==> src/rtl/acc_adder_arbiter.sv <==
// acc_adder_arbiter
//   Shares one pipelined adder among NREQ accumulator requesters. Operand
//   pairs are accepted over per-requester valid/ready handshakes. A
//   round-robin arbiter grants them, and at most one operation per cycle is
//   issued to the adder. A tag pipeline follows each operation through the
//   adder latency. The result is captured into a per-requester response
//   register, which is held until that requester accepts it. The block does
//   no arithmetic itself: {add_carry, add_sum} passes through unchanged.
//
// Ports
//   clk, rst_n               rising-edge clock, asynchronous active-low reset
//   req_valid/ready [NREQ]   per-requester operation handshake (ready one-hot)
//   req_a/req_b [NREQ*WIDTH] operands, requester i at [i*WIDTH +: WIDTH]
//   rsp_valid/ready [NREQ]   per-requester result handshake
//   rsp_sum [NREQ*WIDTH]     held sums, same packing as req_a
//   rsp_carry [NREQ]         held carry-outs
//   add_valid/add_a/add_b    issue port to the shared adder
//   add_sum/add_carry        adder result, LATENCY cycles after add_valid
module acc_adder_arbiter #(
  parameter int NREQ    = 4,
  parameter int WIDTH   = 16,
  parameter int LATENCY = 2
) (
  input  logic                    clk,
  input  logic                    rst_n,
  input  logic [NREQ-1:0]         req_valid,
  output logic [NREQ-1:0]         req_ready,
  input  logic [NREQ*WIDTH-1:0]   req_a,
  input  logic [NREQ*WIDTH-1:0]   req_b,
  output logic [NREQ-1:0]         rsp_valid,
  input  logic [NREQ-1:0]         rsp_ready,
  output logic [NREQ*WIDTH-1:0]   rsp_sum,
  output logic [NREQ-1:0]         rsp_carry,
  output logic                    add_valid,
  output logic [WIDTH-1:0]        add_a,
  output logic [WIDTH-1:0]        add_b,
  input  logic [WIDTH-1:0]        add_sum,
  input  logic                    add_carry
);

  localparam int IDX_W = (NREQ > 1) ? $clog2(NREQ) : 1;

  logic [NREQ-1:0]  busy;
  logic [NREQ-1:0]  eligible;
  logic [IDX_W-1:0] ptr;
  logic [IDX_W-1:0] grant;
  logic             grant_vld;
  logic [NREQ-1:0]  rsp_hs;
  logic [NREQ-1:0]  deliver;

  // Tag pipeline: stage p0 is loaded on issue. Stage LATENCY-1 lines up
  // with add_sum/add_carry.
  logic             tag_vld_p [LATENCY];
  logic [IDX_W-1:0] tag_idx_p [LATENCY];

  // Eligibility is masked while reset is asserted, so no grant and no
  // add_valid can appear during reset, even with req_valid held high.
  always_comb begin
    eligible = rst_n ? (req_valid & ~busy) : '0;
  end

  // Round-robin search upward from ptr, wrapping modulo NREQ.
  always_comb begin
    grant_vld = 1'b0;
    grant     = '0;
    for (int o = 0; o < NREQ; o++) begin
      if (!grant_vld && eligible[(int'(ptr) + o) % NREQ]) begin
        grant_vld = 1'b1;
        grant     = IDX_W'((int'(ptr) + o) % NREQ);
      end
    end
  end

  always_comb begin
    req_ready = '0;
    add_a     = '0;
    add_b     = '0;
    if (grant_vld) begin
      req_ready[grant] = 1'b1;
      add_a = req_a[int'(grant)*WIDTH +: WIDTH];
      add_b = req_b[int'(grant)*WIDTH +: WIDTH];
    end
    add_valid = grant_vld;
  end

  always_comb begin
    rsp_hs  = rsp_valid & rsp_ready;
    deliver = '0;
    if (tag_vld_p[LATENCY-1]) deliver[tag_idx_p[LATENCY-1]] = 1'b1;
  end

  // ---- issue stage -> tag pipeline / arbiter state ----
  always_ff @(posedge clk or negedge rst_n) begin
    if (!rst_n) begin
      ptr  <= '0;
      busy <= '0;
      for (int s = 0; s < LATENCY; s++) begin
        tag_vld_p[s] <= 1'b0;
        tag_idx_p[s] <= '0;
      end
    end else begin
      if (grant_vld)
        ptr <= (grant == IDX_W'(NREQ-1)) ? '0 : grant + IDX_W'(1);
      // A response handshake frees the slot. The new busy value takes
      // effect from the next cycle, because eligibility uses the register.
      busy <= (busy & ~rsp_hs) | req_ready;
      tag_vld_p[0] <= grant_vld;
      tag_idx_p[0] <= grant;
      for (int s = 1; s < LATENCY; s++) begin
        tag_vld_p[s] <= tag_vld_p[s-1];
        tag_idx_p[s] <= tag_idx_p[s-1];
      end
    end
  end

  // ---- adder output stage -> held response registers ----
  // busy[k] prevents a new tag for k from arriving while rsp_valid[k] is
  // pending, so capture and handshake never collide on one slot.
  always_ff @(posedge clk or negedge rst_n) begin
    if (!rst_n) begin
      rsp_valid <= '0;
      rsp_sum   <= '0;
      rsp_carry <= '0;
    end else begin
      rsp_valid <= (rsp_valid & ~rsp_hs) | deliver;
      if (tag_vld_p[LATENCY-1]) begin
        rsp_sum[int'(tag_idx_p[LATENCY-1])*WIDTH +: WIDTH] <= add_sum;
        rsp_carry[tag_idx_p[LATENCY-1]]                     <= add_carry;
      end
    end
  end

endmodule

==> config.mk <==
export PLATFORM = ihp-sg13g2
export DESIGN_NAME = acc_adder_arbiter
export DESIGN_NICKNAME = d
export VERILOG_FILES = /design/src/rtl/acc_adder_arbiter.sv
export SDC_FILE = /design/constraint.sdc
export NUM_CORES = 1
export LEC_CHECK = 0
export ABC_AREA = 1
export BUFFER_PORTS_ARGS = -buffer_cell sg13g2_buf_2
export CAP_MARGIN = 25
export CORE_UTILIZATION = 45
export CTS_BUF_LIST = sg13g2_buf_8
export CTS_CLUSTER_SIZE = 5
export DETAILED_ROUTE_END_ITERATION = 12
export PLACE_DENSITY = 0.8
export REMOVE_ABC_BUFFERS = 1
export SLEW_MARGIN = 20
export SYNTH_ARGS = -nofsm -noshare
export SYNTH_HDL_FRONTEND = slang
export SYNTH_SLANG_ARGS = --single-unit
==> constraint.sdc <==
create_clock -name clk -period 1.6 [get_ports clk]
set_input_delay 0.16 -clock clk [delete_from_list [all_inputs] [get_ports clk]]
set_output_delay 0.16 -clock clk [all_outputs]
set_load 0.02 [all_outputs]
Word-level counts from Yosys, hierarchy flattened
Cells that the tools add are included.
{ "totals": {"ff_bits": 84, "in_bits": 155, "elab_cells": 80} }
{ "classes": {"n_addsub": 5, "order_cmp": 8, "eq_ne": 1, "shift": 4, "mux": 31, "bitwise": 11, "n_reduce_logical": 11} }
{ "ops": {"columns": ["operator", "count"], "rows": [
  ["$shiftx A64 B7 Y16", 2],
  ["$bwmux W64", 1],
  ["$shift A16 B33 Y64 const A", 1],
  ["$shiftx A16 B33 Y64", 1],
  ["$neg A6 Y33", 1],
  ["$mux W16", 2],
  ["$and A4 B4 Y4", 4],
  ["$mux W1", 13],
  ["$lt A3 B4 Y1 const B", 3],
  ["$mux W4", 3],
  ["$mux W2", 5],
  ["$lt A2 B3 Y1 const B", 3],
  ["$bmux W1 S2", 4],
  ["$not A4 Y4", 2],
  ["$or A4 B4 Y4", 2],
  ["$reduce_or A2 Y1", 3],
  ["$logic_and A1 B1 Y1", 5],
  ["$add A2 B1 Y2 const B", 2],
  ["$add A2 B2 Y2 const B", 2],
  ["$bwmux W4", 1],
  ["$demux W1 S2", 2],
  ["$ge A2 B1 Y1 const B", 2],
  ["$and A1 B1 Y1 const A", 3],
  ["$logic_not A1 Y1", 3],
  ["$eq A2 B2 Y1 const B", 1]
]} }

Depth between registers and ports, before layout
{ "logic_depth": {"ltp_word": 21, "ltp_mapped": 16, "ltp_nobuf": 14} }

Least setup slack after synthesis
No wires, ideal clock.
{ "synth_path": {"path_kind": "register to output", "from": "register ptr[0]", "to": "output add_b[1]", "t_arrival_ns": 1.260, "t_required_ns": 1.440, "setup_slack_ns": 0.180, "path_stages_with_launch": 14, "path_cell_list": "dfrbpq_1 -> buf_8 -> xor2_1 -> inv_2 -> nand3_1 -> nand2_2 -> nand3_1 -> nor2b_2 -> buf_8 -> buf_8 -> nand3_1 -> nand2_1 -> nor2_1 -> nor2b_1"} }
{ "synth_via": {"elab_chain_len": 14, "word_cells_on_any_way": 30, "classes_between": "add/sub (3); shift (1); mux (20); reduce/logical (6)"} }
{ "synth_rtl": {"columns": ["element", "line", "rtl"], "rows": [
  ["start: declaration", "45", "logic [IDX_W-1:0] ptr;"],
  ["start signal: assignment", "103", "ptr <= (grant == IDX_W'(NREQ-1)) ? '0 : grant + IDX_W'(1);"],
  ["$add A2 B1 Y2 or $bmux W1 S2 (tied branches)", "67, 69", null],
  ["$bmux W1 S2 or $mux W1 (tied branches)", "67", "if (!grant_vld && eligible[(int'(ptr) + o) % NREQ]) begin"],
  ["$mux W1 (not written as such)", "67", null],
  ["$mux W1 (not written as such) or $logic_not A1 Y1 (tied branches)", "67", null],
  ["$logic_and A1 B1 Y1", "67", null],
  ["$mux W1", "67", null],
  ["$logic_not A1 Y1", "67", null],
  ["$logic_and A1 B1 Y1", "67", null],
  ["$mux W1", "67", null],
  ["$logic_not A1 Y1", "67", null],
  ["$logic_and A1 B1 Y1", "67", null],
  ["$mux W2", "67", null],
  ["$shiftx A64 B7 Y16", "81", "add_b = req_b[int'(grant)*WIDTH +: WIDTH];"],
  ["$mux W16 *", "78", "if (grant_vld) begin"],
  ["end: declaration", "36", "output logic [WIDTH-1:0] add_b,"]
]} }
Mark *: on every way between the ends. The rest lies on a longest branch, timed or not. The select of a mux whose other input is x is not followed.

Worst setup path after layout
{ "layout_path": {"from": "register ptr[0]", "to": "output add_a[14]"} }
{ "layout_via": {"elab_chain_len": 14, "word_cells_on_any_way": 30, "classes_between": "add/sub (3); shift (1); mux (20); reduce/logical (6)"} }
{ "layout_rtl": {"columns": ["element", "line", "rtl"], "rows": [
  ["$add A2 B1 Y2 or $bmux W1 S2 (tied branches)", "67, 69", null],
  ["$bmux W1 S2 or $mux W1 (tied branches)", "67", null],
  ["$mux W1 (not written as such)", "67", null],
  ["$mux W1 (not written as such) or $logic_not A1 Y1 (tied branches)", "67", null],
  ["$logic_and A1 B1 Y1", "67", null],
  ["$mux W1", "67", null],
  ["$logic_not A1 Y1", "67", null],
  ["$logic_and A1 B1 Y1", "67", null],
  ["$mux W1", "67", null],
  ["$logic_not A1 Y1", "67", null],
  ["$logic_and A1 B1 Y1", "67", null],
  ["$mux W2", "67", null],
  ["$shiftx A64 B7 Y16", "80", "add_a = req_a[int'(grant)*WIDTH +: WIDTH];"],
  ["$mux W16 *", "78", null],
  ["end: declaration", "35", "output logic [WIDTH-1:0] add_a,"]
]} }
Marks and branches as above.

==> impl_metrics.py <==
metrics = {
    "critical_path": {
        "critPathKind": "reg2out",
        "cpMostUsedCell": "nand2_2",
        "r2r-end": "ptr[1]$_DFFE_PN0P_",
        "critPathCapture": "add_a[14]",
        "reg2reg_setup_slack_ns": 0.03,
        "worstPathMaxFanout": 7,
        "r2r-start": "ptr[0]$_DFFE_PN0P_",
        "crit_arrival_ns": 1.81,
        "crit_path_start": "ptr[0]$_DFFE_PN0P_",
        "slowest_stage": "dfrbpq_2",
        "start_kind": "flip-flop",
        "cp-end-kind": "primary output",
        "cp_data_required_time_ns": 1.44,
        "crit_chain": "xor2_1 > nand3_1 > nand2_2 > nand3_1 > nor2b_2 > nor2_2 > buf_8 > buf_16 > nand2_2 > nand2_2 > nor2_2 > nor2b_2 > buf_8",
        "r2r_cells": 14,
        "cpPeakStageDelay_ns": 0.24,
    },
    "placed_design": {
        "dp.cells": 956,
        "io_buffer_count": 263,
        "dp_hpwl_um": 21000,
        "place.gp.congestion": 0.631,
    },
    "pwr": {
        "powerDensity_nw_per_um2": 972,
        "vdd_drop_max_mv": 15.6,
        "cellLeakagePower_nw": 524,
    },
    "routing": {
        "first_pass_iters": 5,
        "wl_metal4_um": 1330,
        "wl_per_cell_um": 28.1,
        "first_iter_violations": 473,
        "drc_errors": 0,
        "dr_total_vias": 5746,
        "antenna_left": 0,
        "avgViaCountPerCell": 5.73,
        "wl_metal2_um": 13100,
        "wirelength_um": 28200,
        "metal3WireLength_um": 13700,
    },
    "die": {
        "start_util_pct": 45.7,
        "die-height_um": 177,
        "die_w_um": 177,
        "dieArea_um2": 31200,
        "coreArea_um2": 19700,
        "rows": 37,
        "io_pins": 264,
        "n_tap_cell": 0,
    },
    "sta": {
        "finalHoldViolCount": 0,
        "maxSlewViolCount": 0,
        "relSlewSlack_pct": 84.8,
        "fmax_ghz": 0.506,
        "tns_ns": -10.57,
        "worstMarginPinSlew_ns": 0.382,
        "timing.final.ws_setup_ns": -0.375,
        "fanout_violations": 1,
        "setup-violations-final": 36,
        "fin_worst_skew_ns": 0.00376,
        "fin_crit_ns": 1.97,
        "fin_crit_sh_pct": 123,
        "rsz0062_at_grt": "true",
    },
    "clock_network": {
        "cts_tree": "done",
        "worstSkewPairLatency_ns": 0.22,
        "root_buffer": "buf_8",
        "clk_pin_slew_worst_paths_ns": 0.03,
        "htreeDepth": 4,
        "cts_buffers": 17,
        "clockBufferDepth": 2,
        "cts.sinks": 84,
        "cts_hold_buf": 0,
    },
    "grt": {
        "overflow": 0,
        "antenna_found_initial": 0,
        "grt_max_degree": 17,
        "grt_pass1_vias": 5601,
        "track_usage_pct": 10.9,
        "grt_first_pass_wirelength_um": 38200,
    },
    "cells_and_area": {
        "seq_area_um2": 4120,
        "antennaDiodeCount": 0,
        "fill_cells": 920,
        "fin_cells": 1002,
        "multi_input_area_um2": 4360,
        "nets": 1147,
        "area_growth_pct": 50.4,
        "drive_gt1_share_pct": 47.1,
    },
    "synthesis": {
        "ys_ff_latch": 84,
        "yosys.area.top_type": "dfrbpq_1",
        "syn_avg_cell_area_um2": 14.1,
        "synth_area_um2": 9020,
        "yosysSeqAreaShare_pct": 45.6,
        "yosys_warnings": 1,
        "synth_area_leaders": "dfrbpq_1 (46%), nand2_1 (16%), nand3_1 (11%)",
        "synth.top_cell.area_share_pct": 45.6,
        "synth_cell_types": 22,
        "syn_inst": 638,
    },
    "job": {
        "cap_violations": 0,
    },
    "hold_path": {
        "holdPathStages": 2,
        "min_path_type": "in2reg",
    },
    "run_status": {
        "status": "finished, violations left",
        "violations": "fanout limit, setup timing",
    },
}
## critical path, delay by kind of cell (launching register included)
family,cells,cell delay (ns)
xor+xnor,1,0.21
buf+inv,3,0.30
flops,1,0.24
simple gates,9,0.83
## registers in the layout, indices dropped and copies added, names as in the netlist
name,cells
rsp_valid,4
tag_idx_p,4
busy,4
rsp_sum,64
rsp_carry,4
ptr,2
tag_vld_p,2
## Yosys cell counts (all sizes together)
master,n
nand2,202
nand3,107
dfrbpq,84
o21ai,74
buf,47
nor2,45
nor2b,34
inv,32
nor3,5
a21o,3
a21oi,2
nand4,1
or2,1
xor2,1
## layout make-up
type                            count  area share, %
Inverter                           32           1.35
Multi-Input combinational cell    475           32.1
Timing Repair Buffer              382           32.7
Sequential cell                    84           30.4
Clock inverter                     12          0.482
Clock buffer                       17           2.96
## cells by family after synthesis
group | Yosys count | synth area share [%]
AOI/OAI and AO/OA | 79 | 8.07
buffers and inverters | 79 | 9.61
and+or+nand+nor | 395 | 36.5
DFF | 84 | 45.6
xor gates and xnor gates | 1 | 0.161
## worst min path at each step
stage,start,to
after CTS,rsp_ready[0],rsp_valid[0]$_DFF_PN0_
after floorplan,tag_idx_p[2]$_DFF_PN0_,tag_idx_p[0]$_DFF_PN0_
after global placement,tag_idx_p[3]$_DFF_PN0_,tag_idx_p[1]$_DFF_PN0_
after global routing,rsp_ready[0],rsp_valid[0]$_DFF_PN0_
final,rsp_ready[0],rsp_valid[0]$_DFF_PN0_
after detailed placement,tag_idx_p[3]$_DFF_PN0_,tag_idx_p[1]$_DFF_PN0_
## timing repair
item / 4_1_cts / 5_1_grt
pin swaps: 10 / 38
endpoints found under the setup margin: 36 / 39
gates resized for setup: 43 / 122
setup buffers: 10 / 8
## layer usage
metal	GRT usage, %	share of wire, %
Metal2	24.3	47
Metal3	19.5	49
Metal4	0.102	4.7
Metal5	0	0.10
## per-stage QoR
stage | power [mW] | setup slack, ns | instance area (µm²) | hold slack (ns) | utilization, %
2_1_floorplan | 7.52 | -0.737 | 8330 | 0.184 | -
3_3_place_gp | 10.1 | -0.0364 | 11800 | 0.185 | 59.8
3_5_place_dp | 10.2 | -0.214 | 11800 | 0.186 | 59.8
4_1_cts | 12.2 | -0.272 | 12700 | 0.0751 | 64.3
5_1_grt | 13.8 | -0.515 | 13600 | 0.0710 | 68.7
6_report | 13.2 | -0.375 | 13600 | 0.0846 | 68.7
## layout by cell type (no fill, tap or decap), types with 3 or more instances in the layout
cell and instances:
nor2_1 13, nor3_2 3, o21ai_1 74, dfrbpq_1 83, nor2b_1 3, buf_16 5, a21o_1 3, nand2_2 63
buf_2 248, buf_8 75, buf_4 11, buf_1 60, nor2_2 32, nand3_1 107, inv_1 41, nor2b_2 31
nand2_1 139
## where the power goes
| group | total, mW | switching (mW) | internal [mW] |
|---|---|---|---|
| clock network | 1.33 | 0.535 | 0.795 |
| logic | 7.34 | 3.70 | 3.63 |
| registers | 4.51 | 0.358 | 4.16 |
| total | 13.2 | 4.60 | 8.58 |
No activity file was read; power rests on OpenSTA's default activity.
